$ cat config.mk
export PLATFORM = ihp-sg13g2
export DESIGN_NAME = uart_tx_os
export DESIGN_NICKNAME = d
export VERILOG_FILES = /design/src/rtl/uart_tx_os.sv
export SDC_FILE = /design/constraint.sdc
export NUM_CORES = 1
export LEC_CHECK = 0
export ABC_CLOCK_PERIOD_IN_PS = 3000
export BUFFER_PORTS_ARGS = -buffer_cell sg13g2_buf_2
export CAP_MARGIN = 25
export CORE_UTILIZATION = 50
export DETAILED_ROUTE_END_ITERATION = 6
export PLACE_DENSITY_LB_ADDON = 0.12
export SYNTH_ARGS = -nofsm -noshare
export SYNTH_HDL_FRONTEND = slang
export SYNTH_SLANG_ARGS = --single-unit
export TNS_END_PERCENT = 50
$ cat constraint.sdc
create_clock -name CLK -period 3 [get_ports CLK]
set_clock_uncertainty 0.2 [all_clocks]
set_input_delay 0.6 -clock CLK [delete_from_list [all_inputs] [get_ports CLK]]
set_output_delay 0.6 -clock CLK [all_outputs]
set_load 0.1 [all_outputs]
$ cat src/rtl/uart_tx_os.sv
// Oversampled UART transmitter: start, LSB-first data, optional parity, stop; each bit lasts Prescale clocks.
// Optional feature: define UART_TX_TWO_STOP_EN for two stop bits (default build sends one).
module uart_tx_os #(
    parameter int DATA_WIDTH     = 8,
    parameter int PRESCALE_WIDTH = 5
) (
    input  logic                      CLK,
    input  logic                      RST,
    input  logic [DATA_WIDTH-1:0]     P_DATA,
    input  logic                      Data_valid,
    input  logic [PRESCALE_WIDTH-1:0] Prescale,
    input  logic                      PAR_EN,
    input  logic                      PAR_TYP,
    output logic                      TX_OUT,
    output logic                      Busy,
    output logic [2:0]                state_dbg
);

    localparam int IDX_W = (DATA_WIDTH > 1) ? $clog2(DATA_WIDTH) : 1;

    // Handshake: a word is taken on any CLK edge where the FSM is IDLE and
    // Data_valid=1; Busy acts as the inverse of ready and is high for the whole
    // frame, during which Data_valid is ignored (nothing is queued).

    typedef enum logic [2:0] {
        S_IDLE   = 3'd0,
        S_START  = 3'd1,
        S_DATA   = 3'd2,
        S_PARITY = 3'd3,
        S_STOP   = 3'd4
    } state_t;

    state_t                    state_q, state_d;
    logic [PRESCALE_WIDTH-1:0] clk_cnt_q, clk_cnt_d;
    logic [IDX_W-1:0]          bit_idx_q, bit_idx_d;
    logic [DATA_WIDTH-1:0]     data_q;
    logic [PRESCALE_WIDTH-1:0] presc_q;
    logic                      par_en_q;
    logic                      par_typ_q;
    logic                      load;
    logic                      tx_d;
    logic                      busy_d;
    logic                      bit_end;
    logic                      par_bit;
    logic [PRESCALE_WIDTH-1:0] presc_last;

`ifdef UART_TX_TWO_STOP_EN
    logic stop_cnt_q, stop_cnt_d;
`endif

    // Latched Prescale of 0 wraps to all-ones, i.e. a period of 2**PRESCALE_WIDTH.
    assign presc_last = presc_q - PRESCALE_WIDTH'(1);
    assign bit_end    = (clk_cnt_q == presc_last);
    assign par_bit    = par_typ_q ? ~^data_q : ^data_q;
    assign state_dbg  = state_q;

    always_comb begin
        state_d   = state_q;
        clk_cnt_d = clk_cnt_q;
        bit_idx_d = bit_idx_q;
        load      = 1'b0;
`ifdef UART_TX_TWO_STOP_EN
        stop_cnt_d = stop_cnt_q;
`endif

        if (state_q == S_IDLE) begin
            clk_cnt_d = '0;
        end else if (bit_end) begin
            clk_cnt_d = '0;
        end else begin
            clk_cnt_d = clk_cnt_q + PRESCALE_WIDTH'(1);
        end

        case (state_q)
            S_IDLE: begin
                if (Data_valid) begin
                    state_d = S_START;
                    load    = 1'b1;
                end
            end
            S_START: begin
                if (bit_end) begin
                    state_d   = S_DATA;
                    bit_idx_d = '0;
                end
            end
            S_DATA: begin
                if (bit_end) begin
                    if (bit_idx_q == IDX_W'(DATA_WIDTH - 1)) begin
                        state_d = par_en_q ? S_PARITY : S_STOP;
`ifdef UART_TX_TWO_STOP_EN
                        stop_cnt_d = 1'b0;
`endif
                    end else begin
                        bit_idx_d = bit_idx_q + IDX_W'(1);
                    end
                end
            end
            S_PARITY: begin
                if (bit_end) begin
                    state_d = S_STOP;
`ifdef UART_TX_TWO_STOP_EN
                    stop_cnt_d = 1'b0;
`endif
                end
            end
            S_STOP: begin
                if (bit_end) begin
`ifdef UART_TX_TWO_STOP_EN
                    if (!stop_cnt_q) begin
                        stop_cnt_d = 1'b1;
                    end else begin
                        state_d = S_IDLE;
                    end
`else
                    state_d = S_IDLE;
`endif
                end
            end
            default: state_d = S_IDLE;
        endcase
    end

    // Line level is decoded from the next state so TX_OUT comes straight from a flop.
    always_comb begin
        tx_d   = 1'b1;
        busy_d = (state_d != S_IDLE);
        case (state_d)
            S_START:  tx_d = 1'b0;
            S_DATA:   tx_d = data_q[bit_idx_d];
            S_PARITY: tx_d = par_bit;
            default:  tx_d = 1'b1;
        endcase
    end

    always_ff @(posedge CLK or posedge RST) begin
        if (RST) begin
            state_q   <= S_IDLE;
            clk_cnt_q <= '0;
            bit_idx_q <= '0;
            data_q    <= '0;
            presc_q   <= '0;
            par_en_q  <= 1'b0;
            par_typ_q <= 1'b0;
            TX_OUT    <= 1'b1;
            Busy      <= 1'b0;
        end else begin
            state_q   <= state_d;
            clk_cnt_q <= clk_cnt_d;
            bit_idx_q <= bit_idx_d;
            TX_OUT    <= tx_d;
            Busy      <= busy_d;
            if (load) begin
                data_q    <= P_DATA;
                presc_q   <= Prescale;
                par_en_q  <= PAR_EN;
                par_typ_q <= PAR_TYP;
            end
        end
    end

`ifdef UART_TX_TWO_STOP_EN
    always_ff @(posedge CLK or posedge RST) begin
        if (RST) begin
            stop_cnt_q <= 1'b0;
        end else begin
            stop_cnt_q <= stop_cnt_d;
        end
    end
`endif

endmodule

---- Yosys cells after proc, flatten, opt, wreduce, memory -nomap -nowiden ----
Cells that the tools add are included.
storage, ports and cells
  register bits after elaboration ......... 28
  output and inout port bits .............. 5
  word-level logic and storage cells ...... 46
cells by class
  add/subtract/negate cells ............... 3
  order comparisons ....................... 1
  equal/unequal tests ..................... 9
  muxes and demuxes ....................... 20
  reductions and logical operators ........ 4
operator list
  kind                                                        count
  two-way mux 3 bit                                           10
  one-hot mux 3 bit (5 select lines)                          1
  equality test 3 x 2 -> 1 bit, second input constant         4
  two-way mux 5 bit                                           2
  XNOR reduction 8 bit                                        1
  XOR reduction 8 bit                                         1
  equality test 3 x 1 -> 1 bit, second input constant         2
  equality test 3 bit, second input constant                  2
  one-hot mux 3 bit (2 select lines)                          1
  adder 5 x 1 -> 5 bit, second input constant                 1
  equality test 5 bit                                         1
  subtractor 5 x 1 -> 5 bit, second input constant            1
  less-than comparator 3 x 4 -> 1 bit, second input constant  1
  two-way mux 1 bit                                           4
  adder 3 x 1 -> 3 bit, second input constant                 1
  binary-select mux 1 bit (select 3 bit)                      1
  zero test 3 bit                                             1
  one-hot mux 1 bit (3 select lines)                          1
  nonzero test 3 bit                                          1

---- Longest topological paths before layout ----
Gate-level depths: netlist of run 1.
  depth after elaboration ................. 7
  depth in mapped cells ................... 10
  depth with buffers taken out ............ 9

---- Worst setup path after synthesis of run 1 ----
OpenSTA, ideal clock, no wires.
  kind .................................... reg-to-reg
  start ................................... reg state_q[0] (netlist: state_dbg[0])
  end ..................................... reg TX_OUT
  setup time .............................. 138 ps
  arrival ................................. 1485 ps
  path slack .............................. 1176 ps
  stages on the path, launching flop included .. 9
  path buffers ............................ 0
  cells stage by stage .................... dfrbpq_1 -> nand2b_1 -> nand2b_1 -> a221oi_1 -> a21oi_2 -> o21ai_1 -> nand4_1 -> and2_1 -> a221oi_1
on the way
  longest elaborated chain between the ends .. 5
  elaborated cells on any way between the ends .. 19
ends and longest elaborated chain
  element                                                                                              RTL line  source
  from (decl)                                                                                          33        state_t state_q, state_d;
  from (signal assigned)                                                                               148       state_q <= state_d;
  equality test 3 x 2 -> 1 bit (tied with other cells)                                                 74        case (state_q)
  one-hot mux 3 bit (2 select lines) / two-way mux 3 bit (equally long branches)                       74, 88
  binary-select mux 1 bit (select 3 bit) / one-hot mux 3 bit (5 select lines) (equally long branches)  130, 74
  two-way mux 1 bit (implied by the code) (tied with other cells)                                      130       S_DATA: tx_d = data_q[bit_idx_d];
  one-hot mux 1 bit (3 select lines) (*)                                                               128       case (state_d)
  to (signal assigned)                                                                                 151       TX_OUT <= tx_d;
  to (decl)                                                                                            14        output logic TX_OUT,
Every way passes the cells marked *; elsewhere a longest branch is shown, timed or not. The select of a mux whose other input is x is not followed.
A chain may end at the register's enable or synchronous reset.

---- Worst setup path in the final report of run 1 ----
  start ................................... reg presc_q[1]
  end ..................................... reg TX_OUT
on the way
  longest elaborated chain between the ends .. 7
  elaborated cells on any way between the ends .. 16
ends and longest elaborated chain
  element                                      RTL line  source
  from (decl)                                  37        logic [PRESCALE_WIDTH-1:0] presc_q;
  from (signal assigned)                       155       presc_q <= Prescale;
  subtractor 5 x 1 -> 5 bit (*)                52        assign presc_last = presc_q - PRESCALE_WIDTH'(1);
  equality test 5 bit (*)                      53        assign bit_end = (clk_cnt_q == presc_last);
  two-way mux 3 bit (on tied branches)         88, 82
  one-hot mux 3 bit (2 select lines) (*)       74
  net bit_idx_d[1]                             35        logic [IDX_W-1:0] bit_idx_q, bit_idx_d;
  binary-select mux 1 bit (select 3 bit) (*)   130
  two-way mux 1 bit (implied by the code) (*)  130
  one-hot mux 1 bit (3 select lines) (*)       128
The timed path passes the listed nets; every way through them passes the cells marked *. The select of a mux whose other input is x is not followed.

==> results.json, run 1 <==
{
  "ys_ff_latch": 28,
  "synthFlopType": "dfrbpq_1",
  "grt_overflow": 0,
  "synth_top_area_share": 0.473,
  "drt_iter0_drc": 117,
  "hp-class": "register to register",
  "p_comb_frac": 0.020,
  "syn_area_sq_um": 2900,
  "fp.dieArea_sq_um": 12400,
  "coreArea_sq_um": 5450,
  "report.final.setup_viol": 0,
  "grt_pass1_wl_um": 7600,
  "wl_metal4_um": 195,
  "die-height_um": 111,
  "postCtsSetupRepairBufs": 0,
  "seq_power_share": 0.769,
  "antenna_found_initial": 0,
  "hold-worst-slack_ns": 0.114,
  "port_buffers": 22,
  "drt-total-wl_um": 4680,
  "drt-metal2-wl_um": 2290,
  "clockBufferDepth": 2,
  "peakVddDrop_mv": 2.11,
  "n_fill_cell": 298,
  "synth_xor_area_frac": 0.0701,
  "rsz0062_at_grt": "no",
  "status": "completed",
  "cts_root_buffer": "buf_4",
  "gr-usage-all-layers": 0.0543,
  "period_needed_ns": 1.81,
  "max_freq_mhz": 552,
  "p_int_uw": 562,
  "powerDensity_nw_per_um2": 201,
  "yosysTopAreaCell": "dfrbpq_1",
  "synth_comb_area_leader": "simple AND/OR/NAND/NOR gates",
  "max-slew-margin-rel": 0.873,
  "via_per_inst": 6.47,
  "drive_gt1_frac": 0.210,
  "ant_nets": 0,
  "tns_ns": 0,
  "ys_seq_area_frac": 0.473,
  "crit_type": "register to register",
  "required_ns": 2.85,
  "final_cell_mix": "28 x dfrbpq_1, 22 x buf_2, 17 x mux2_1, 13 x nor2_1",
  "worstPathMaxFanout": 8,
  "leakagePower_nw": 155,
  "tightest_slew_ns": 0.318,
  "clock_latency_ns": 0.19,
  "fin_util": 0.587,
  "synthCells": 162,
  "finalCritPeriodShare": 0.604,
  "tritoncts.num_buffers": 5,
  "drc": 0,
  "ys_types": 34,
  "fanout_violations": 0,
  "ios": 23,
  "netSwitchingPower_uw": 80.1,
  "reg2reg_slack_ns": 1.19,
  "clk_pin_slew_worst_paths_ns": 0.05,
  "synth-compound-area-share": 0.104,
  "hold_buffers": 0,
  "cts_resized": 0,
  "start_util": 0.532,
  "ys_warn_count": 1,
  "slew_viol_final": 0,
  "drv_cap": 0,
  "n_antenna_cell": 0,
  "routed-via-count": 1261,
  "dp_hpwl_um": 3710,
  "area_growth_pct": 10.3,
  "nNetsFinal": 215,
  "placed_cells": 190,
  "numClockSinks": 28,
  "grt_pass1_vias": 1253,
  "finalHoldViolations": 0,
  "gp_congestion": 0.489,
  "final_cells": 195,
  "cp-start-kind": "register",
  "taps": 0,
  "post_drt_wl_per_cell_um": 24.0,
  "synthMuxAreaShare": 0.113,
  "pwr-share-clk": 0.211,
  "dr_wl_metal3_um": 2190,
  "synth_fp_nets": 180,
  "critPathCaptureType": "register",
  "cts_tree": "done",
  "synthSimpleGateAreaFrac": 0.207,
  "ys_top_cells_by_area": "dfrbpq_1 47%, mux2_1 11%, xnor2_1 5.0%",
  "crit_arrival_ns": 1.67,
  "syn_avg_cell_area_sq_um": 17.9,
  "h-tree-depth": 2,
  "layout_commonest_cell": "dfrbpq_1",
  "grt_max_degree": 9,
  "die_w_um": 111,
  "firstDrtPassIters": 4,
  "power_switching_share": 0.125,
  "rows": 19
}
[registers in the layout, summed over array words and instances, names as in the netlist]
name       count
data_q         8
Busy           1
clk_cnt_q      5
par_typ_q      1
state_dbg      3
presc_q        5
par_en_q       1
bit_idx_q      3
TX_OUT         1
[cell type report]
cell class	instances	area, sq um	share of cell area
clock buffer	5	72.6	0.0227
multi-input combinational	121	1430	0.448
inverter	11	65.3	0.0204
sequential	28	1370	0.429
timing repair buffer	30	258	0.0805
[metal layers]
layer / track usage / share of wire
Metal3: 0.0885 / 0.47
Metal5: 0 / 0
Metal4: 0 / 0.042
Metal2: 0.134 / 0.49
[cell families after synthesis]
logic type / count (synthesis)
flops: 28
buf+inv: 13
xor+xnor: 14
compound gates: 27
simple gates: 62
mux: 18
[Yosys cell counts (all sizes together) (5+ instances only)]
cell type  number
mux2           18
xnor2          10
inv            11
o21ai           7
nor2           15
nand3           5
a21o            5
dfrbpq         28
a21oi          11
nor3            6
nor2b           9
nand4           6
nand2           7
[critical path: stages, from the launching register on]
cell,delay [ns]
dfrbpq_1,0.25
nor3_2,0.10
nor4_2,0.19
a21o_2,0.12
buf_1,0.15
nand4_1,0.14
a21o_2,0.20
inv_4,0.03
nand4_1,0.08
and2_1,0.10
a221oi_1,0.12
[through the flow]
| stage | setup WS (ns) | power, mW | cell area (sq um) |
|---|---|---|---|
| floorplan | 1.18 | 0.504 | 2900 |
| global placement | 1.26 | 0.513 | 3130 |
| finish | 1.19 | 0.642 | 3200 |
| detailed placement | 1.21 | 0.513 | 3130 |
| CTS | 1.19 | 0.645 | 3200 |
| global route | 1.05 | 0.656 | 3200 |
[power by group through the flow]
| stage | combinational [mW] | clock (mW) | sequential [mW] |
|---|---|---|---|
| after global placement | 0.0123 | 0 | 0.500 |
| after detailed placement | 0.0130 | 0 | 0.500 |
| after CTS | 0.0130 | 0.139 | 0.493 |
| final | 0.0128 | 0.135 | 0.494 |
| after floorplan | 0.00350 | 0 | 0.500 |
| after global routing | 0.0142 | 0.149 | 0.493 |
[worst paths after layout]
kind / startpoint / endpoint / cells past startpoint
max: presc_q[1] / TX_OUT / 10
min: clk_cnt_q[0] / clk_cnt_q[0] / 1
max reg2reg: presc_q[1] / TX_OUT / 10
min reg2reg: clk_cnt_q[0] / clk_cnt_q[0] / 1
max in group asynchronous: RST / state_dbg[0] / 4
min in group asynchronous: RST / par_typ_q / 2
Note: power is estimated with default switching activity, not from simulation.
==> inputs of run 2 (changes only) <==
--- a/config.mk
+++ b/config.mk
@@ -5,7 +5,7 @@
 export SDC_FILE = /design/constraint.sdc
 export NUM_CORES = 1
 export LEC_CHECK = 0
-export ABC_CLOCK_PERIOD_IN_PS = 3000
+export ABC_CLOCK_PERIOD_IN_PS = 1500
 export BUFFER_PORTS_ARGS = -buffer_cell sg13g2_buf_2
 export CAP_MARGIN = 25
 export CORE_UTILIZATION = 50
==> constraint.sdc (replaced) <==
create_clock -name CLK -period 1.5 [get_ports CLK]
set_clock_uncertainty 0.2 [all_clocks]
set_input_delay 0.3 -clock CLK [delete_from_list [all_inputs] [get_ports CLK]]
set_output_delay 0.3 -clock CLK [all_outputs]
set_load 0.1 [all_outputs]
==> results.json, run 2 (synthesis gave the netlist of run 1 again) <==
{
  "port_buffers": 22,
  "dp_hpwl_um": 4120,
  "clk_pin_slew_worst_paths_ns": 0.06,
  "finalCritPeriodShare": 1.19,
  "grt_overflow": 0,
  "cts_tree": "done",
  "placed_cells": 232,
  "tritoncts.num_buffers": 5,
  "place_ws_ns": -0.199,
  "fin_util": 0.695,
  "cts_root_buffer": "buf_4",
  "violations": "setup timing",
  "status": "complete, but fails checks",
  "area_growth_pct": 30.6,
  "finalInstanceArea_sq_um": 3790,
  "crit_arrival_ns": 1.63,
  "period_needed_ns": 1.78,
  "cp-start-kind": "register",
  "grt_pass1_vias": 1527,
  "h-tree-depth": 2,
  "fanout_violations": 0,
  "placed_area_sq_um": 3450,
  "hp-class": "input pin to register",
  "die-height_um": 111,
  "leakagePower_nw": 128,
  "taps": 0,
  "peakVddDrop_mv": 4.93,
  "clock_latency_ns": 0.20,
  "report.final.setup_viol": 5,
  "slowest_stage": "dfrbpq_2",
  "numClockSinks": 28,
  "drc": 0,
  "slew_viol_final": 0,
  "drt-total-wl_um": 5700,
  "finalHoldViolations": 0,
  "multi_input_area_sq_um": 1470,
  "regArea_sq_um": 1380,
  "critPathCaptureType": "register",
  "top_regs": "data_q (8), clk_cnt_q (5), presc_q (5)",
  "via_per_inst": 5.59,
  "crit_chain": "buf_2, nor2b_1, a22oi_1, buf_1, a221oi_1, buf_2, a21oi_2, o21ai_1, nand4_1, and2_1, a221oi_1",
  "drv_cap": 0,
  "largest_reg_flops": 8,
  "post_drt_wl_per_cell_um": 21.5,
  "crit_type": "register to register",
  "layout_commonest_cell": "buf_1",
  "worstPathMaxFanout": 4,
  "max-slew-margin-rel": 0.905,
  "drt_iter0_drc": 164,
  "grt_pass1_wl_um": 9170,
  "nNetsFinal": 282,
  "clockBufferDepth": 2,
  "drive_gt1_frac": 0.272,
  "max_freq_mhz": 563,
  "rows": 19,
  "drt-metal2-wl_um": 2980,
  "final_cell_mix": "63 x buf_1, 36 x buf_2, 21 x dfrbpq_1, 17 x mux2_1, 11 x nor2_1",
  "hold_buffers": 0,
  "n_fill_cell": 252,
  "gp_congestion": 0.475,
  "start_util": 0.532,
  "rsz0062_at_grt": "yes",
  "fp.dieArea_sq_um": 12400,
  "die_w_um": 111,
  "routed-via-count": 1482,
  "worst_slack_ns": -0.278,
  "n_antenna_cell": 0,
  "max_stage_delay_ns": 0.21,
  "dr_wl_metal3_um": 2410,
  "wl_metal4_um": 319,
  "tightest_slew_ns": 0.239,
  "final_cells": 265,
  "max_flop_register": "data_q",
  "antenna_found_initial": 0,
  "required_ns": 1.35,
  "grt_max_degree": 9,
  "tns_ns": -0.680,
  "coreArea_sq_um": 5450,
  "gr-usage-all-layers": 0.0669,
  "ios": 23,
  "powerDensity_nw_per_um2": 349,
  "ant_nets": 0,
  "firstDrtPassIters": 4
}
[run 2: changes by cell type in the layout (fill, tap and decap cells not counted), moves of 2 or more]
cell      previous run  this run
a21oi_2              3         5
nor2b_2              1         4
nor2_1              13        11
dfrbpq_1            28        21
a21oi_1              8         6
buf_2               22        36
dfrbpq_2             0         7
nor2b_1              8         5
buf_1                8        63
nor2_2               2         4
[run 2: metal layers]
metal,up-vias,global-route usage,part of all wire
Metal2,637,0.176,0.52
Metal1,793,-,-
Metal4,0,0.00194,0.056
Metal3,52,0.0994,0.42
Metal5,-,0,0
[run 2: what timing repair did]
item,in CTS,in global routing
setup buffers,19,7
gates resized for setup,6,15
setup endpoints to repair,5,12
pin swaps,12,12
[run 2: per-stage QoR]
step,hold slack (ns),total power [mW]
final,0.0864,1.32
after floorplan,0.0668,1.01
after global placement,0.122,1.03
after CTS,0.0759,1.33
after detailed placement,0.120,1.03
after global routing,0.0603,1.36
[run 2: path summary, 6_finish.rpt]
check	startpoint	endpoint	slack, ns	depth (start not counted)
setup / recovery	presc_q[0]	TX_OUT	-0.28	11
hold / removal	Prescale[2]	presc_q[2]	0.09	2
setup reg to reg	presc_q[0]	TX_OUT	-0.28	11
hold reg to reg	par_typ_q	par_typ_q	0.13	1
max in group asynchronous	RST	clk_cnt_q[3]	0.55	3
min in group asynchronous	RST	data_q[2]	0.24	2
[run 2: area by class of cell]
| class | count | area share |
|---|---|---|
| Timing Repair Buffer | 97 | 0.205 |
| Inverter | 11 | 0.0172 |
| Multi-Input combinational cell | 121 | 0.387 |
| Clock buffer | 8 | 0.0249 |
| Sequential cell | 28 | 0.366 |
[run 2: power by group]
part | switching (mW) | total, mW | internal (mW)
registers | 0 | 0.989 | 0.989
logic | 0.0134 | 0.0264 | 0.0130
clock network | 0.160 | 0.305 | 0.146
[run 2: worst max-delay path, delay by kind of cell, from the launching register on]
family | cells | cell delay [ns]
DFF | 1 | 0.21
AOI/OAI and AO/OA | 5 | 0.62
buffers and inverters | 3 | 0.32
and+or+nand+nor | 3 | 0.29
==> inputs of run 3 (changes only) <==
--- a/config.mk
+++ b/config.mk
@@ -5,6 +5,7 @@
 export SDC_FILE = /design/constraint.sdc
 export NUM_CORES = 1
 export LEC_CHECK = 0
+export ABC_AREA = 1
 export ABC_CLOCK_PERIOD_IN_PS = 1500
 export BUFFER_PORTS_ARGS = -buffer_cell sg13g2_buf_2
 export CAP_MARGIN = 25
==> results.json, run 3 <==
{
  "leakagePower_nw": 143,
  "numClockSinks": 28,
  "drt_iter0_drc": 46,
  "ant_nets": 0,
  "n_antenna_cell": 0,
  "final_cell_mix": "33 x nand2_1, 23 x buf_1, 23 x buf_2, 21 x dfrbpq_1, 21 x inv_1",
  "ys_ff_latch": 28,
  "gp_congestion": 0.476,
  "yosysMostFrequentCell": "nand2_1",
  "grt_pass1_vias": 1349,
  "max_flop_register": "data_q",
  "slew_viol_final": 0,
  "wl_metal4_um": 109,
  "dr_wl_metal3_um": 2040,
  "rows": 19,
  "status": "complete, but fails checks",
  "dp_hpwl_um": 3580,
  "cp-endpoint": "TX_OUT",
  "finalCritPeriodShare": 1.10,
  "rr_worst_depth": 15,
  "grt_overflow": 0,
  "worst_slack_ns": -0.150,
  "cts_tree": "done",
  "grt_max_degree": 9,
  "violations": "setup timing",
  "synthCells": 180,
  "drt-total-wl_um": 4590,
  "powerDensity_nw_per_um2": 976,
  "final_cells": 231,
  "h-tree-depth": 2,
  "area_growth_pct": 18.5,
  "syn_avg_cell_area_sq_um": 15.3,
  "routed.top_layer": "Metal4",
  "drt-metal2-wl_um": 2450,
  "die-height_um": 109,
  "max-slew-margin-rel": 0.909,
  "clock_latency_ns": 0.19,
  "place_ws_ns": -0.0894,
  "post_drt_wl_per_cell_um": 19.9,
  "synth_fp_nets": 198,
  "max_freq_mhz": 606,
  "required_ns": 1.38,
  "fin_util": 0.616,
  "ys_top_cells_by_count": "36 x nand2_1, 28 x dfrbpq_1, 21 x inv_1",
  "port_buffers": 22,
  "n_fill_cell": 289,
  "crit_type": "register to register",
  "reg2reg_to": "TX_OUT",
  "drv_cap": 0,
  "rsz0062_at_grt": "yes",
  "largest_reg_flops": 8,
  "cts_root_buffer": "buf_4",
  "layout_commonest_cell": "nand2_1",
  "reg2reg_slack_ns": -0.15,
  "cp-start-kind": "register",
  "ys_types": 22,
  "clockBufferDepth": 2,
  "synthFlopType": "dfrbpq_1",
  "ys_warn_count": 1,
  "fanout_violations": 0,
  "firstDrtPassIters": 4,
  "clk_pin_slew_worst_paths_ns": 0.05,
  "tritoncts.num_buffers": 5,
  "tightest_slew_ns": 0.228,
  "hp-class": "input pin to register",
  "r2r-start": "presc_q[0]",
  "nNetsFinal": 248,
  "placed_cells": 218,
  "ios": 23,
  "top_regs": "data_q (8), clk_cnt_q (5), presc_q (5)",
  "gr-usage-all-layers": 0.0557,
  "critPathCaptureType": "register",
  "yosysTopAreaCell": "dfrbpq_1",
  "ys_top_cells_by_area": "dfrbpq_1 50%, nand2_1 9.5%, mux2_1 5.3%",
  "fp.dieArea_sq_um": 11900,
  "drive_gt1_frac": 0.225,
  "coreArea_sq_um": 5310,
  "peakVddDrop_mv": 11.3,
  "period_needed_ns": 1.65,
  "antenna_found_initial": 0,
  "taps": 0,
  "tns_ns": -0.177,
  "finalHoldViolations": 0,
  "start_util": 0.520,
  "report.final.setup_viol": 2,
  "ys_seq_area_frac": 0.497,
  "die_w_um": 109,
  "crit_start": "presc_q[0]",
  "worstPathMaxFanout": 5,
  "crit_arrival_ns": 1.53,
  "drc": 0,
  "grt_pass1_wl_um": 7590,
  "syn_area_sq_um": 2760,
  "synth_top_area_share": 0.497,
  "hold-worst-slack_ns": 0.0641,
  "routed-via-count": 1324,
  "via_per_inst": 5.73
}
==> run 3: how the worst min path moves through the flow <==
| stage | startpoint | endpoint | slack [ns] | cells after the start |
|---|---|---|---|---|
| floorplan | clk_cnt_q[0] | clk_cnt_q[0] | 0.07 | 1 |
| global placement | clk_cnt_q[0] | clk_cnt_q[0] | 0.10 | 1 |
| detailed placement | presc_q[3] | presc_q[3] | 0.12 | 2 |
| CTS | Prescale[3] | presc_q[3] | 0.05 | 3 |
| global route | P_DATA[4] | data_q[4] | 0.06 | 3 |
| finish | Prescale[3] | presc_q[3] | 0.06 | 3 |
==> run 3: layer usage <==
metal	vias up	global-route usage
Metal1	701	-
Metal2	592	0.141
Metal3	31	0.0888
Metal4	0	0
Metal5	-	0
==> run 3: final cells by class <==
type,instances,area [sq um],area share
flip-flops and latches,28,1380,0.423
multi-input cells,127,1270,0.388
repair buffers,45,392,0.120
inverters,23,129,0.0394
clock buffers,8,94.3,0.0289
==> run 3: through the flow <==
stage | cell area (sq um) | total power, mW
floorplan | 2770 | 2.55
finish | 3270 | 3.19
global route | 3270 | 3.40
detailed placement | 3110 | 2.86
CTS | 3220 | 3.17
global placement | 3110 | 2.82
==> run 3: cell families after synthesis <==
family / count (synthesis) / share of synthesized area
AOI/OAI and AO/OA: 17 / 0.0578
xor gates and xnor gates: 12 / 0.0631
buffers and inverters: 25 / 0.0519
DFF: 28 / 0.497
muxes: 8 / 0.0526
and+or+nand+nor: 90 / 0.277
==> run 3: what timing repair did <==
item | CTS | global route
setup buffers | 1 | 4
hold buffers | 0 | 0
endpoints found under the setup margin | 2 | 5
resized for setup | 3 | 5
pin swaps | 2 | 10
==> run 3: worst max-delay path, stage by stage (launching register included) <==
cell and delay [ns]:
dfrbpq_2 0.20, buf_1 0.08, nor3_2 0.12, nand2_2 0.08, nand3_1 0.07, nand2_2 0.05
nor2_2 0.09, o21ai_1 0.13, nand2_2 0.10, nand2_2 0.09, nand2b_1 0.06, nand3_1 0.07
nand2_1 0.06, nand2_2 0.05, nand3_1 0.04, nand2_1 0.04
==> run 3: power breakdown <==
part,total [mW],internal (mW),switching (mW)
clock,0.301,0.146,0.156
sequential,1.60,1.45,0.157
combinational,1.29,0.554,0.733
total,3.19,2.15,1.05
